## config.mk

```make
export PLATFORM = asap7
export DESIGN_NAME = bthreadgroup_psum_collector_flat
export DESIGN_NICKNAME = d
export VERILOG_FILES = /design/src/rtl/bthreadgroup_psum_collector_if.sv /design/src/rtl/bthreadgroup_psum_collector.sv /design/src/flat_wrapper.sv
export SDC_FILE = /design/constraint.sdc
export NUM_CORES = 1
export LEC_CHECK = 0
export BUFFER_PORTS_ARGS = -buffer_cell BUFx2_ASAP7_75t_R
export CORE_MARGIN = 3
export CORE_UTILIZATION = 27
export CORNER = TC
export DETAILED_ROUTE_END_ITERATION = 7
export MAX_ROUTING_LAYER = M5
export PLACE_DENSITY = 0.55
export SLEW_MARGIN = 20
export SYNTH_ARGS = -nofsm -noshare
export SYNTH_HDL_FRONTEND = slang
export SYNTH_SLANG_ARGS = --single-unit
```

## constraint.sdc

```tcl
# times in ps, capacitances in fF
create_clock -name clk -period 450 [get_ports clk]
set_input_delay 22.5 -clock clk [delete_from_list [all_inputs] [get_ports clk]]
set_output_delay 22.5 -clock clk [all_outputs]
set_load 0.5 [all_outputs]
```

## src/rtl/bthreadgroup_psum_collector_if.sv

```systemverilog
// bthreadgroup_psum_collector_if: step, partial-sum feedback and output-FIFO signals of the psum collector
interface bthreadgroup_psum_collector_if #(parameter int CNT_W = 8);
   logic               start;
   logic [CNT_W-1:0]   num_steps;
   logic               res_valid;
   logic               step_ready;
   logic signed [15:0] result0, result1, result2, result3;
   logic signed [15:0] partial_sum0, partial_sum1, partial_sum2, partial_sum3;
   logic               out_valid;
   logic               out_ready;
   logic [63:0]        out_data;
   logic               busy;
   logic               done;
   logic               drop_err;
   modport master (
      output start, num_steps, res_valid, result0, result1, result2, result3, out_ready,
      input  step_ready, partial_sum0, partial_sum1, partial_sum2, partial_sum3,
             out_valid, out_data, busy, done, drop_err
   );
   modport slave (
      input  start, num_steps, res_valid, result0, result1, result2, result3, out_ready,
      output step_ready, partial_sum0, partial_sum1, partial_sum2, partial_sum3,
             out_valid, out_data, busy, done, drop_err
   );
endinterface

```

## src/rtl/bthreadgroup_psum_collector.sv

```systemverilog
// bthreadgroup_psum_collector: closes the FEDP K-loop and queues finished 4x16b sums in an output FIFO
module bthreadgroup_psum_collector #(
   parameter int FIFO_DEPTH = 4,
   parameter int CNT_W      = 8
) (
   input logic clk,
   input logic rst,
   bthreadgroup_psum_collector_if.slave bus
);
   localparam int AW = $clog2(FIFO_DEPTH);
   typedef enum logic {IDLE, ACCUM} state_t;
   state_t             state;
   logic signed [15:0] acc0, acc1, acc2, acc3;
   logic [CNT_W-1:0]   cnt, nsteps;
   logic [63:0]        mem [FIFO_DEPTH];
   logic [AW-1:0]      wr_ptr, rd_ptr;
   logic [AW:0]        count;
   logic               done_q, drop_q;
   logic               full, empty, accept, last, push, pop, begin_tile;
   assign full       = count == (AW+1)'(FIFO_DEPTH);
   assign empty      = count == '0;
   assign bus.step_ready = (state == ACCUM) && !full;
   assign accept     = bus.res_valid && bus.step_ready;
   assign last       = cnt == nsteps - CNT_W'(1);
   assign push       = accept && last;
   assign pop        = !empty && bus.out_ready;
   assign begin_tile = (state == IDLE) && bus.start && (bus.num_steps != '0);
   assign bus.partial_sum0 = acc0;
   assign bus.partial_sum1 = acc1;
   assign bus.partial_sum2 = acc2;
   assign bus.partial_sum3 = acc3;
   assign bus.out_valid    = !empty;
   assign bus.out_data     = mem[rd_ptr];
   assign bus.busy         = state != IDLE;
   assign bus.done         = done_q;
   assign bus.drop_err     = drop_q;
   always_ff @(posedge clk or posedge rst) begin
      if (rst) begin
         state  <= IDLE;
         acc0   <= '0;
         acc1   <= '0;
         acc2   <= '0;
         acc3   <= '0;
         cnt    <= '0;
         nsteps <= '0;
         done_q <= 1'b0;
         drop_q <= 1'b0;
         wr_ptr <= '0;
         rd_ptr <= '0;
         count  <= '0;
      end else begin
         done_q <= 1'b0;
         if (push) wr_ptr <= wr_ptr + AW'(1);
         if (pop) rd_ptr <= rd_ptr + AW'(1);
         count <= count + (AW+1)'(push) - (AW+1)'(pop);
         if (begin_tile) begin
            state  <= ACCUM;
            nsteps <= bus.num_steps;
            cnt    <= '0;
            acc0   <= '0;
            acc1   <= '0;
            acc2   <= '0;
            acc3   <= '0;
            drop_q <= 1'b0;
         end else if (accept && last) begin
            state  <= IDLE;
            cnt    <= '0;
            acc0   <= '0;
            acc1   <= '0;
            acc2   <= '0;
            acc3   <= '0;
            done_q <= 1'b1;
         end else if (accept) begin
            cnt  <= cnt + CNT_W'(1);
            acc0 <= bus.result0;
            acc1 <= bus.result1;
            acc2 <= bus.result2;
            acc3 <= bus.result3;
         end
         if (bus.res_valid && !bus.step_ready) drop_q <= 1'b1;
      end
   end
   always_ff @(posedge clk) begin
      if (push) mem[wr_ptr] <= {bus.result3, bus.result2, bus.result1, bus.result0};
   end
endmodule

```

## src/flat_wrapper.sv

```systemverilog
// flat-port wrapper written by rule: the top's interface ports become plain ports
module bthreadgroup_psum_collector_flat 
#(
   parameter int FIFO_DEPTH = 4,
   parameter int CNT_W      = 8
)
  (clk, rst, bus_start, bus_num_steps, bus_res_valid, bus_result0, bus_result1, bus_result2, bus_result3, bus_out_ready, bus_step_ready, bus_partial_sum0, bus_partial_sum1, bus_partial_sum2, bus_partial_sum3, bus_out_valid, bus_out_data, bus_busy, bus_done, bus_drop_err);
  bthreadgroup_psum_collector_if #(.CNT_W(CNT_W)) bus_i ();
  input logic clk;
  input logic rst;
  input wire logic [$bits(bus_i.start)-1:0] bus_start;
  input wire logic [$bits(bus_i.num_steps)-1:0] bus_num_steps;
  input wire logic [$bits(bus_i.res_valid)-1:0] bus_res_valid;
  input wire logic [$bits(bus_i.result0)-1:0] bus_result0;
  input wire logic [$bits(bus_i.result1)-1:0] bus_result1;
  input wire logic [$bits(bus_i.result2)-1:0] bus_result2;
  input wire logic [$bits(bus_i.result3)-1:0] bus_result3;
  input wire logic [$bits(bus_i.out_ready)-1:0] bus_out_ready;
  output wire logic [$bits(bus_i.step_ready)-1:0] bus_step_ready;
  output wire logic [$bits(bus_i.partial_sum0)-1:0] bus_partial_sum0;
  output wire logic [$bits(bus_i.partial_sum1)-1:0] bus_partial_sum1;
  output wire logic [$bits(bus_i.partial_sum2)-1:0] bus_partial_sum2;
  output wire logic [$bits(bus_i.partial_sum3)-1:0] bus_partial_sum3;
  output wire logic [$bits(bus_i.out_valid)-1:0] bus_out_valid;
  output wire logic [$bits(bus_i.out_data)-1:0] bus_out_data;
  output wire logic [$bits(bus_i.busy)-1:0] bus_busy;
  output wire logic [$bits(bus_i.done)-1:0] bus_done;
  output wire logic [$bits(bus_i.drop_err)-1:0] bus_drop_err;
  assign bus_i.start = bus_start;
  assign bus_i.num_steps = bus_num_steps;
  assign bus_i.res_valid = bus_res_valid;
  assign bus_i.result0 = bus_result0;
  assign bus_i.result1 = bus_result1;
  assign bus_i.result2 = bus_result2;
  assign bus_i.result3 = bus_result3;
  assign bus_i.out_ready = bus_out_ready;
  assign bus_step_ready = bus_i.step_ready;
  assign bus_partial_sum0 = bus_i.partial_sum0;
  assign bus_partial_sum1 = bus_i.partial_sum1;
  assign bus_partial_sum2 = bus_i.partial_sum2;
  assign bus_partial_sum3 = bus_i.partial_sum3;
  assign bus_out_valid = bus_i.out_valid;
  assign bus_out_data = bus_i.out_data;
  assign bus_busy = bus_i.busy;
  assign bus_done = bus_i.done;
  assign bus_drop_err = bus_i.drop_err;
  bthreadgroup_psum_collector #(.FIFO_DEPTH(FIFO_DEPTH), .CNT_W(CNT_W)) u_core (.clk(clk), .rst(rst), .bus(bus_i));
endmodule
```

# Word level (Yosys, flattened, before mapping)
# Memories as Yosys holds them, arrays and structs flattened.
# Cells that the tools add are included.
op_classes:
  reduce_logical: 15
  n_addsub: 6
  div_mod_pow: 0
  n_eq_ne: 2
  n_bitwise: 1
  n_mul: 0
  magnitude_cmp: 0
  muxes: 22
  shifts: 0
op_table:
  columns: ["cell", "n"]
  rows:
  - ["16-bit 2-to-1 mux", 12]
  - ["8-bit 2-to-1 mux", 3]
  - ["8-bit by 1-bit adder with 8-bit output (second input constant)", 1]
  - ["8-bit equality test", 1]
  - ["8-bit nonzero test", 1]
  - ["8-bit by 1-bit subtractor with 8-bit output (second input constant)", 1]
  - ["1-bit logical AND", 7]
  - ["1-bit 2-to-1 mux", 7]
  - ["2-bit by 1-bit adder with 2-bit output (second input constant)", 2]
  - ["2-bit nonzero test", 2]
  - ["3-bit by 1-bit adder with 3-bit output", 1]
  - ["3-bit equality test (second input constant)", 1]
  - ["1-bit logical NOT", 3]
  - ["3-bit logical NOT", 1]
  - ["3-bit nonzero test", 1]
  - ["3-bit by 1-bit subtractor with 3-bit output", 1]
  - ["1-bit NOT", 1]
word_totals:
  in_bits: 77
  memories: 1
  output_inout_bits: 133
  mem_bits_rw: 256
  mem_bits_ro: 0
  register_bits: 90
  wordCells: 59
  latchBits: 0
mem_list:
  columns: ["memory", "depth", "width", "rd", "rd_ports_with_merged_regs", "wr", "line", "text"]
  rows:
  - ["u_core.mem", 4, 64, 1, 0, 1, "bthreadgroup_psum_collector.sv:15", "logic [63:0] mem [FIFO_DEPTH];"]

# Logic depth before layout (Yosys ltp)
# Gate-level depths: netlist of the first run.
logic_depth:
  word_depth: 7
  mapped_depth: 9
  ltp_nobuf: 8

# Least setup slack after synthesis of the first run
# Ideal clock, no wire load.
synth_timing:
  path_type: "register to register"
  startpoint: "register u_core.nsteps[1]"
  endpoint: "register u_core.count[2]"
  setup_ps: 18.9
  path_stages_with_launch: 9
  n_path_buf: 0
  period_less_slack_ps: 374.1
  required_time_ps: 431.1
  path_slack_ps: 75.9
  arrival_ps: 355.2
  cell_sequence: "DFFASRHQNx1 -> AND4x1 -> AOI21x1 -> OR4x1 -> OR4x1 -> NOR2x1 -> FAx1 -> XNOR2x2 -> XNOR2x2"
synth_via:
  elab_chain_len: 5
synth_lines:
  columns: ["element", "line", "text"]
  rows:
  - ["from (decl)", "bthreadgroup_psum_collector.sv:14", "logic [CNT_W-1:0] cnt, nsteps;"]
  - ["from (signal assigned)", "bthreadgroup_psum_collector.sv:58", "nsteps <= bus.num_steps;"]
  - ["8-bit by 1-bit subtractor with 8-bit output", "bthreadgroup_psum_collector.sv:24", "assign last = cnt == nsteps - CNT_W'(1);"]
  - ["8-bit equality test", "bthreadgroup_psum_collector.sv:24", null]
  - ["1-bit logical AND", "bthreadgroup_psum_collector.sv:25", "assign push = accept && last;"]
  - ["3-bit by 1-bit adder with 3-bit output", "bthreadgroup_psum_collector.sv:55", "count <= count + (AW+1)'(push) - (AW+1)'(pop);"]
  - ["3-bit by 1-bit subtractor with 3-bit output", "bthreadgroup_psum_collector.sv:55", null]
  - ["to (signal assigned)", "bthreadgroup_psum_collector.sv:55", null]
  - ["to (decl)", "bthreadgroup_psum_collector.sv:17", "logic [AW:0] count;"]
# No other way between the ends.
# A chain may end at the register's enable or synchronous reset.

# Worst setup path in the final report of the first run
layout_timing:
  startpoint: "register u_core.nsteps[2]"
  endpoint: "memory u_core.mem[0][32]"
layout_via:
  elab_chain_len: 5
layout_lines:
  columns: ["element", "line", "text"]
  rows:
  - ["8-bit by 1-bit subtractor with 8-bit output", "bthreadgroup_psum_collector.sv:24", null]
  - ["8-bit equality test", "bthreadgroup_psum_collector.sv:24", null]
  - ["1-bit logical AND", "bthreadgroup_psum_collector.sv:25", null]
  - ["1-bit 2-to-1 mux", "bthreadgroup_psum_collector.sv:84", "if (push) mem[wr_ptr] <= {bus.result3, bus.result2, bus.result1, bus.result0};"]
  - ["1-bit 2-to-1 mux (not written as such)", "bthreadgroup_psum_collector.sv:84", null]
  - ["to (decl)", "bthreadgroup_psum_collector.sv:15", null]
# No other way between the ends.

==> results.md, run 1 <==
- XOR/XNOR Fraction of Synth Area: 0.01353
- Worst hold stages: 4
- Critical path class: reg -> reg
- Commonest non-fill, non-tap cell in the layout: BUFx2
- Critical Path Max Stage Delay: 89 ps
- Max-cap violations: 0
- Worst-margin pin slew: 336.1 ps
- Layout Skew: 10.85 ps
- Outcome: finished, violations left
- Slew margin rel.: -0.05029
- Reg2Reg Depth: 7
- Yosys cell types: 37
- Failing checks: max-slew violations, negative setup slack
- Largest family of logic cells by synthesized area: compound AO/OA/AOI/OAI gates
- Final routed DRC violation total: 0
- Final Setup Violations: 73
- Largest net degree at the start of global routing: 147
- Adder-Cell Fraction of Synth Area: 0.0008199
- Starting DRT DRC Count: 518
- Clock root cell: BUFx8
- Reg-to-reg slack, setup: -29 ps
- Fmax: 2088 MHz
- Place WS: 53.18 ps
- Synthesized area: 249.0 sq um
- Period utilization: 1.064
- Clk slew on worst S/H paths: 17 ps
- Power per cell area: 14,090 mW/mm^2
- Post-DR vias/cell: 7.700
- Hpwl dp: 4.630 mm
- Most Frequent Cell on Critical Path: BUFx24
- WP buf/inv: 2
- Via Count: 20,340
- Reg-to-reg startpoint: u_core.nsteps[2]
- Hold Path Class: in -> reg
- Site row count: 111
- R2r endpoint: u_core.mem[0][32]
- Post-route setup slack: -28.96 ps
- Drt first pass iters: 4
- Core Region: 907.9 sq um
- Final min period: 479.0 ps
- Startpoint Class: flop
- Post-synthesis sequential area ratio: 0.4369
- Global route overflow: 0
- Syn_area_per_cell: 0.1293 sq um
- Nets: 2,426
- Critical Path Sink Type: flop
- CTS tree: done
- ANT nets after route: 0
- Synth async-reset ratio: 0.2601
- Endpoints failing hold: 0
- Die area: 0.001322 sq mm
- Syn-to-layout area delta: 18.98%
- Most frequent cells in the layout: BUFx2, INVx1, OA21x2, OR5x1, DFFHQNx1
- Initial Utilization: 0.2742
- CP cell instances: AND5x2 > XNOR2x2 > NAND2x2 > BUFx24 > BUFx24 > OR5x1 > OA21x2
- Synth Instances: 1,925
- Compound-Gate Fraction of Synth Area: 0.2265
- Simple-gate area share of the yosys netlist: 0.1986
- First-pass GRT wire length: 10.97 mm
- H-tree lvl count: 1
- Die height: 36.37 um
- CP Data Required Time: 534 ps
- Crit path max fanout: 116
- Buffers on Ports: 209
- Routability congestion estimate: 0.5687
- # diodes: 0
- Drt wl/cell: 2.869 um
- Layout cell share with drive strength beyond 1: 0.3981
- Synthesis warning total: 1
- Hold Crit Start: bus_result3[15]
- WP data arrival: 563 ps
- Synth Flop Type: DFFHQNx1
- Die width: 36.37 um
- Hold Worst Slack: 5.582 ps
- Critical-path cell with the highest stage delay: OR5x1
- Worst VDD drop: 7.361 mV
- CTS buffer count: 22
- Leakage: 267.2 nW
- Worst Hold Path EP: u_core.mem[1][63]
- #FFs+latches synth: 346
- Vias in the first global route: 18,310
- Final wirelength: 7.581 mm
- Worst-case clock buffer depth: 3
- Clock sinks: 346
- Crit-path leading delay family: simple AND/OR/NAND/NOR gates
- Worst-Skew Late Latency: 96 ps
- Max Slew Vio Count: 47
- Top Ports: 210
- GRT Resource Usage Total: 0.08431
==> worst max-delay path by stage <==
stage	depth (start not counted)	endpoint	slack (ps)	startpoint
after floorplan	8	u_core.count[2]	76	u_core.nsteps[1]
after global placement	7	u_core.bus.partial_sum2[6]	63	u_core.nsteps[3]
after detailed placement	7	u_core.bus.partial_sum1[6]	53	u_core.nsteps[3]
after CTS	4	bus_out_data[20]	12	u_core.rd_ptr[0]
after global routing	7	u_core.mem[3][32]	-1	u_core.nsteps[1]
final	7	u_core.mem[0][32]	-29	u_core.nsteps[2]
==> through the flow <==
| stage | utilization | std cells | total power, mW | area (sq um) | TNS, ps |
|---|---|---|---|---|---|
| floorplan | - | 2014 | 2.888 | 252.9 | 0 |
| global placement | 0.2931 | 2336 | 3.236 | 266.1 | 0 |
| detailed placement | 0.2931 | 2336 | 3.253 | 266.1 | 0 |
| CTS | 0.3227 | 2626 | 4.076 | 293.0 | 0 |
| global route | 0.3263 | 2642 | 4.326 | 296.2 | -2.663 |
| finish | 0.3263 | 2642 | 4.173 | 296.2 | -1425 |
==> layer usage <==
metal  GRT usage  vias up  wire (um)
M3        0.1314     1291       3625
M4       0.02259      163        807
M1             -     7589          -
M5       0.01125        0        233
M7             -        -          0
M6             -        0          0
M2        0.1489    11300       2915
==> kinds of logic (layout without fill, tap and decap cells) <==
group,count (synthesis),after routing
other,1,90
adder cells (fa/ha/maj),1,1
flip-flops,346,346
AO/OA/AOI/OAI,546,546
buffers and inverters,549,899
AND/OR/NAND/NOR,461,461
XOR/XNOR,21,21
==> area by class of cell <==
type,instances,area (sq um)
well taps,278,8.106
clock buffers,34,8.209
tie cells,90,3.937
fillers,4116,611.7
clock inverters,6,0.4957
multi-input cells,1029,109.5
flip-flops and latches,346,108.8
repair buffers,520,42.35
inverters,339,14.87
==> synthesized netlist by cell type, types with 3 or more instances <==
library cell / count / area share
OA211x2: 68 / 0.032
OR2x2: 5 / 0.0018
OAI21x1: 5 / 0.0023
AND4x1: 7 / 0.0029
AOI21x1: 5 / 0.0023
BUFx2: 195 / 0.057
DFFASRHQNx1: 90 / 0.14
BUFx6f: 5 / 0.0029
AO21x1: 132 / 0.046
INVx1: 339 / 0.060
AND2x2: 10 / 0.0035
XNOR2x2: 16 / 0.010
NAND2x1: 75 / 0.026
BUFx4f: 3 / 0.0014
NAND3x1: 5 / 0.0032
AO32x1: 64 / 0.030
NOR2x1: 70 / 0.025
OR5x1: 261 / 0.12
XOR2x2: 5 / 0.0032
DFFHQNx1: 256 / 0.30
OR3x1: 4 / 0.0014
AND5x2: 4 / 0.0047
AND3x1: 10 / 0.0035
BUFx3: 7 / 0.0025
OA21x2: 266 / 0.11
OR4x1: 7 / 0.0029
==> flip-flops by register name (all words and copies together), names as in the netlist <==
register                 flops
u_core.cnt                   8
u_core.bus.partial_sum2     16
u_core.count                 3
u_core.bus.drop_err          1
u_core.bus.partial_sum3     16
u_core.nsteps                8
u_core.wr_ptr                2
u_core.bus.partial_sum0     16
u_core.bus.done              1
u_core.bus.busy              1
u_core.rd_ptr                2
u_core.bus.partial_sum1     16
u_core.mem                 256
==> repair_timing <==
action | in CTS | in global routing
hold endpoints to repair | 372 | 0
gates resized for setup | 0 | 1
setup buffers | 0 | 10
setup endpoints to repair | 0 | 101
hold buffers | 250 | 0
==> power breakdown <==
part | switching (mW) | internal (mW)
registers | 0.124 | 1.27
clock network | 0.342 | 0.380
logic | 1.19 | 0.867
total | 1.66 | 2.51
==> tightest hold or removal path: cells and delay by family <==
kind / cells / cell delay [ps]
compound gates: 1 / 17
simple gates: 1 / 21
buf+inv: 2 / 35
(Power assumes the default switching activity.)
==> run 2: changes to the inputs <==
- CORE_UTILIZATION: 27 -> 50
- HOLD_SLACK_MARGIN: not set -> 12.0
- PLACE_DENSITY: 0.55 -> 0.81
==> results.md, run 2 (same netlist as run 1, synthesis figures left out) <==
- Outcome: complete, no violations (was finished, violations left)
- Place WS: 58.04 ps (was 53.18 ps)
- H-tree lvl count: 1 (unchanged)
- Post-route setup slack: 25.23 ps (was -28.96 ps)
- Fmax: 2354 MHz (was 2088 MHz)
- TNS Setup: 0 ps (was -1425 ps)
- Commonest non-fill, non-tap cell in the layout: BUFx2 (unchanged)
- Worst-case clock buffer depth: 3 (unchanged)
- Drt first pass iters: 4 (unchanged)
- Worst Setup SP: u_core.rd_ptr[0] (was u_core.nsteps[2])
- CP Data Required Time: 428 ps (was 534 ps)
- Starting DRT DRC Count: 647 (was 518)
- Critical Path Sink Type: output port (was flop)
- Layout cell share with drive strength beyond 1: 0.4027 (was 0.3981)
- Slew margin rel.: 0.2556 (was -0.05029)
- First-pass GRT wire length: 10.20 mm (was 10.97 mm)
- Post-CTS Setup Bufs: 0 (unchanged)
- Layout Skew: 9.606 ps (was 10.85 ps)
- CTS buffer count: 20 (was 22)
- GRT M3 Usage: 0.2033 (was 0.1314)
- Max Slew Vio Count: 0 (was 47)
- Crit-path leading delay family: compound AO/OA/AOI/OAI gates (was simple AND/OR/NAND/NOR gates)
- Clk slew on worst S/H paths: 17 ps (about the same)
- CP cell instances: BUFx6f > OA211x2 > AO21x1 > BUFx2 (was AND5x2 > XNOR2x2 > NAND2x2 > BUFx24 > BUFx24 > OR5x1 > OA21x2)
- Syn-to-layout area delta: 17.60% (was 18.98%)
- Max reg flops: 256 (unchanged)
- Hold Worst Slack: 15.41 ps (was 5.582 ps)
- Top Ports: 210 (unchanged)
- Final instance area: 292.8 sq um (was 296.2 sq um)
- Max-cap violations: 0 (unchanged)
- Worst-Skew Late Latency: 92 ps (was 96 ps)
- Nets: 2,448 (was 2,426)
- Final Total Pwr: 4.010 mW (was 4.173 mW)
- Die area: 801.7 sq um (was 0.001322 sq mm)
- Initial Utilization: 0.5117 (was 0.2742)
- Hpwl dp: 3.831 mm (was 4.630 mm)
- Reg-to-reg startpoint: u_core.nsteps[0] (was u_core.nsteps[2])
- GRT M4 Usage: 0.03297 (was 0.02259)
- # diodes: 0 (unchanged)
- GRT Max-Usage Layer: M2 (unchanged)
- WP buf/inv: 2 (unchanged)
- Worst VDD drop: 11.99 mV (was 7.361 mV)
- Hold Path Class: in -> reg (unchanged)
- Post-DR vias/cell: 8.183 (was 7.700)
- Power per cell area: 13,700 mW/mm^2 (was 14,090 mW/mm^2)
- Final Setup Violations: 0 (was 73)
- Crit path max fanout: 74 (was 116)
- Endpoints failing hold: 0 (unchanged)
- Buffers on Ports: 209 (unchanged)
- RSZ-0062 raised after global routing: no
- Drt wl/cell: 2.688 um (was 2.869 um)
- Most frequent cells in the layout: BUFx2, INVx1, OA21x2, OR5x1, DFFHQNx1 (unchanged)
- WP data arrival: 402 ps (was 563 ps)
- Final min period: 424.8 ps (was 479.0 ps)
- DP Area: 261.6 sq um (was 266.1 sq um)
- Clock root cell: BUFx8 (unchanged)
- Period utilization: 0.9439 (was 1.064)
- Routing usage on M2: 0.2181 (was 0.1489)
- Clock sinks: 346 (unchanged)
- Worst-margin pin slew: 238.2 ps (was 336.1 ps)
- Via Count: 20,830 (was 20,340)
- Hold Crit Start: bus_result1[11] (was bus_result3[15])
- Final wirelength: 6.844 mm (was 7.581 mm)
- Final routed DRC violation total: 0 (unchanged)
- Leakage: 265.0 nW (was 267.2 nW)
- Routability congestion estimate: 0.6151 (was 0.5687)
- Vias in the first global route: 18,640 (was 18,310)
- Critical-path cell with the highest stage delay: DFFASRHQNx1 (was OR5x1)
- Critical Path Max Stage Delay: 91 ps (was 89 ps)
- CTS tree: done (unchanged)
- GRT Resource Usage Total: 0.1263 (was 0.08431)
- Die width: 28.31 um (was 36.37 um)
- Die height: 28.31 um (was 36.37 um)
- Most flops, register: u_core.mem (unchanged)
- ANT nets after route: 0 (unchanged)
- Core Region: 486.6 sq um (was 907.9 sq um)
- Critical path class: reg -> out (was reg -> reg)
- Startpoint Class: flop (unchanged)
- Largest net degree at the start of global routing: 153 (was 147)
- Global route overflow: 0 (unchanged)
- Site row count: 81 (was 111)
[run 2: cell count changes in the layout (fill, tap and decap cells not counted), sizes merged]
| cell | delta |
|---|---|
| BUF | +24 |
| INV | -4 |
[run 2: per-stage QoR]
step | utilization | std cells
final | 0.6017 | 2546
after global routing | 0.6017 | 2546
after floorplan | - | 2014
after global placement | 0.5377 | 2207
after detailed placement | 0.5377 | 2207
after CTS | 0.6000 | 2541
[run 2: worst register-to-register path: stages (launching register included)]
cell and delay, ps:
DFFASRHQNx1 88, AND3x1 47, XNOR2x2 42, OR2x2 47, BUFx10 49, OR5x1 121, OA21x2 21
[run 2: report_power, final]
part           total (mW)  internal [mW]  switching, mW
registers            1.40           1.27          0.132
logic                1.90          0.756           1.15
clock network       0.710          0.388          0.323
[run 2: per-layer routing]
| layer | vias up | wire length [um] |
|---|---|---|
| M1 | 7631 | - |
| M2 | 11180 | 2254 |
| M3 | 1835 | 3367 |
| M4 | 192 | 1042 |
| M5 | 0 | 179 |
| M6 | 0 | 0 |
| M7 | - | 0 |
[run 2: cell type report]
type / count / area [sq um]
multi-input combinational: 1029 / 109.4
clock inverter: 2 / 0.1895
tie: 90 / 3.937
sequential: 346 / 108.8
tap: 162 / 4.724
timing repair buffer: 544 / 42.49
clock buffer: 34 / 8.384
fill: 2249 / 193.8
inverter: 339 / 14.87
[run 2: final timing paths]
kind                       slack [ps]  depth (start not counted)                     endpoint
min in group asynchronous          22                          7             u_core.rd_ptr[0]
max in group asynchronous         329                          9   u_core.bus.partial_sum3[0]
min                                15                          5  u_core.bus.partial_sum1[11]
max                                25                          4             bus_out_data[50]
max reg2reg                        32                          6             u_core.mem[1][3]
min reg2reg                        68                          2            u_core.mem[3][42]
[run 2: what timing repair did]
item	CTS	global route
endpoints found under the hold margin	404	10
hold buffers	298	3
resized for setup	0	0
==> run 3: changes to the inputs <==
- BUFFER_PORTS_ARGS: -buffer_cell BUFx2_ASAP7_75t_R -> not set
- CTS_BUF_LIST: not set -> BUFx16f_ASAP7_75t_R
- DONT_BUFFER_PORTS: not set -> 1
- PLACE_DENSITY: 0.81 -> 0.78
==> results.md, run 3 (same netlist as run 1, synthesis figures left out) <==
- Drt first pass iters: 4 (unchanged)
- Fmax: 2235 MHz (was 2354 MHz)
- Clk pwr share: 0.177 (about the same)
- Nets: 2,257 (was 2,448)
- Critical Path Sink Type: flop (was output port)
- # diodes: 0 (unchanged)
- Die width: 28.31 um (unchanged)
- RSZ-0062 raised after global routing: no (unchanged)
- Die area: 801.7 sq um (unchanged)
- CTS buffer count: 20 (unchanged)
- Worst-Skew Late Latency: 77 ps (was 92 ps)
- Core Region: 486.6 sq um (unchanged)
- Final Total Pwr: 3.828 mW (was 4.010 mW)
- Sequential power share: 0.366 (was 0.349)
- Startpoint Class: flop (unchanged)
- Hold Worst Slack: 12.32 ps (was 15.41 ps)
- Syn-to-layout area delta: 11.44% (was 17.60%)
- Layout Skew: 9.469 ps (was 9.606 ps)
- Internal power: 2.253 mW (was 2.410 mW)
- Power per cell area: 13,800 mW/mm^2 (was 13,700 mW/mm^2)
- Die height: 28.31 um (unchanged)
- Switching power: 1.575 mW (was 1.600 mW)
- Max-cap violations: 0 (unchanged)
- GRT Resource Usage Total: 0.1235 (was 0.1263)
- Final routed DRC violation total: 0 (unchanged)
- Buffers on Ports: 0 (was 209)
- Period utilization: 0.9941 (was 0.9439)
- Most flops, register: u_core.mem (unchanged)
- Post-DR vias/cell: 8.436 (was 8.183)
- Slew margin rel.: 0.2161 (was 0.2556)
- Endpoints failing hold: 0 (unchanged)
- Clk slew on worst S/H paths: 16 ps (was 17 ps)
- Clock root cell: BUFx16f (was BUFx8)
- Crit path max fanout: 70 (was 74)
- Hold Path Class: in -> async (was in -> reg)
- Post-CTS Setup Bufs: 0 (unchanged)
- Final Setup Violations: 0 (unchanged)
- Largest net degree at the start of global routing: 109 (was 153)
- WP data arrival: 513 ps (was 402 ps)
- Final min period: 447.3 ps (was 424.8 ps)
- Worst-margin pin slew: 250.9 ps (was 238.2 ps)
- Most frequent cells in the layout: INVx1, BUFx2, OA21x2, OR5x1, DFFHQNx1 (was BUFx2, INVx1, OA21x2, OR5x1, DFFHQNx1)
- Worst VDD drop: 7.326 mV (was 11.99 mV)
- H-tree lvl count: 1 (unchanged)
- Top Ports: 210 (unchanged)
- Hpwl dp: 3.907 mm (was 3.831 mm)
- Vias in the first global route: 17,470 (was 18,640)
- Routability congestion estimate: 0.5960 (was 0.6151)
- Final wirelength: 6.688 mm (was 6.844 mm)
- Initial Utilization: 0.5117 (unchanged)
- Logic pwr share: 0.457 (was 0.474)
- ANT nets after route: 0 (unchanged)
- TNS Setup: 0 ps (unchanged)
- Worst-case clock buffer depth: 3 (unchanged)
- Via Count: 19,870 (was 20,830)
- Layout cell share with drive strength beyond 1: 0.3493 (was 0.4027)
- Max reg flops: 256 (unchanged)
- Max Slew Vio Count: 0 (unchanged)
- CP Data Required Time: 516 ps (was 428 ps)
- Drt wl/cell: 2.840 um (was 2.688 um)
- Global route overflow: 0 (unchanged)
- Critical path class: reg -> reg (was reg -> out)
- Outcome: complete, no violations (unchanged)
- Starting DRT DRC Count: 650 (was 647)
- Commonest non-fill, non-tap cell in the layout: INVx1 (was BUFx2)
- Clock sinks: 346 (unchanged)
- CTS tree: done (unchanged)
- Leakage: 247.2 nW (was 265.0 nW)
- First-pass GRT wire length: 9.895 mm (was 10.20 mm)
- Site row count: 81 (unchanged)
- Switching Share: 0.4113 (was 0.3990)
[run 3: cell count changes in the layout (fill, tap and decap cells not counted), sizes merged]
cell and delta:
BUF -203, INV +12
[run 3: worst paths after layout]
kind | end | start | cells past startpoint | slack [ps]
worst max-delay path | u_core.bus.partial_sum1[14] | u_core.nsteps[0] | 7 | 3
worst min-delay path | u_core.bus.partial_sum0[9] | rst | 5 | 12
worst max register to register | u_core.bus.partial_sum1[14] | u_core.nsteps[0] | 7 | 3
worst min register to register | u_core.mem[3][34] | u_core.mem[3][34] | 2 | 67
max in group asynchronous | u_core.bus.partial_sum2[4] | rst | 5 | 369
min in group clk | u_core.bus.partial_sum1[12] | bus_result1[12] | 4 | 15
[run 3: worst max-delay path: stages, from the launching register on]
cell and delay [ps]:
DFFASRHQNx1 89, AND3x1 48, XNOR2x2 43, OR2x2 43, OR4x2 52, BUFx6f 31, AO32x1 60, BUFx2 21
[run 3: power groups by stage]
stage / Combinational, mW / Clock, mW / Sequential, mW
finish: 1.75 / 0.678 / 1.40
global route: 1.83 / 0.704 / 1.41
CTS: 1.73 / 0.678 / 1.40
detailed placement: 1.58 / 0 / 1.43
global placement: 1.56 / 0 / 1.43
floorplan: 1.50 / 0 / 1.39
[run 3: what timing repair did]
item,CTS,global route
endpoints found under the hold margin,403,0
setup endpoints to repair,0,0
hold buffers,306,0
[run 3: routing by layer]
metal | GRT usage | vias up | wire [um] | part of all wire
M7 | - | - | 0 | 0
M5 | 0.01384 | 0 | 179 | 0.027
M6 | - | 0 | 0 | 0
M2 | 0.2124 | 10590 | 2190 | 0.33
M4 | 0.03925 | 184 | 1073 | 0.16
M3 | 0.1945 | 1849 | 3245 | 0.49
M1 | - | 7249 | - | -
[run 3: layout make-up]
class                           instances  area (sq um)
Fill cell                            2205         209.1
Sequential cell                       346         108.8
Clock buffer                           22         7.057
Timing Repair Buffer                  353         27.75
Tap cell                              162         4.724
Inverter                              339         14.87
Clock inverter                         14        0.9185
Tie cell                               90         3.937
Multi-Input combinational cell       1029         109.4
[run 3: stage by stage]
step / util / worst slack [ps] / area [sq um] / instances
final: 0.5702 / 2.669 / 277.4 / 2355
after global routing: 0.5702 / 3.702 / 277.4 / 2355
after CTS: 0.5702 / 45.29 / 277.4 / 2355
after detailed placement: 0.5078 / 64.43 / 247.1 / 2013
after global placement: 0.5078 / 70.64 / 247.1 / 2013
after floorplan: - / 75.92 / 252.9 / 2014
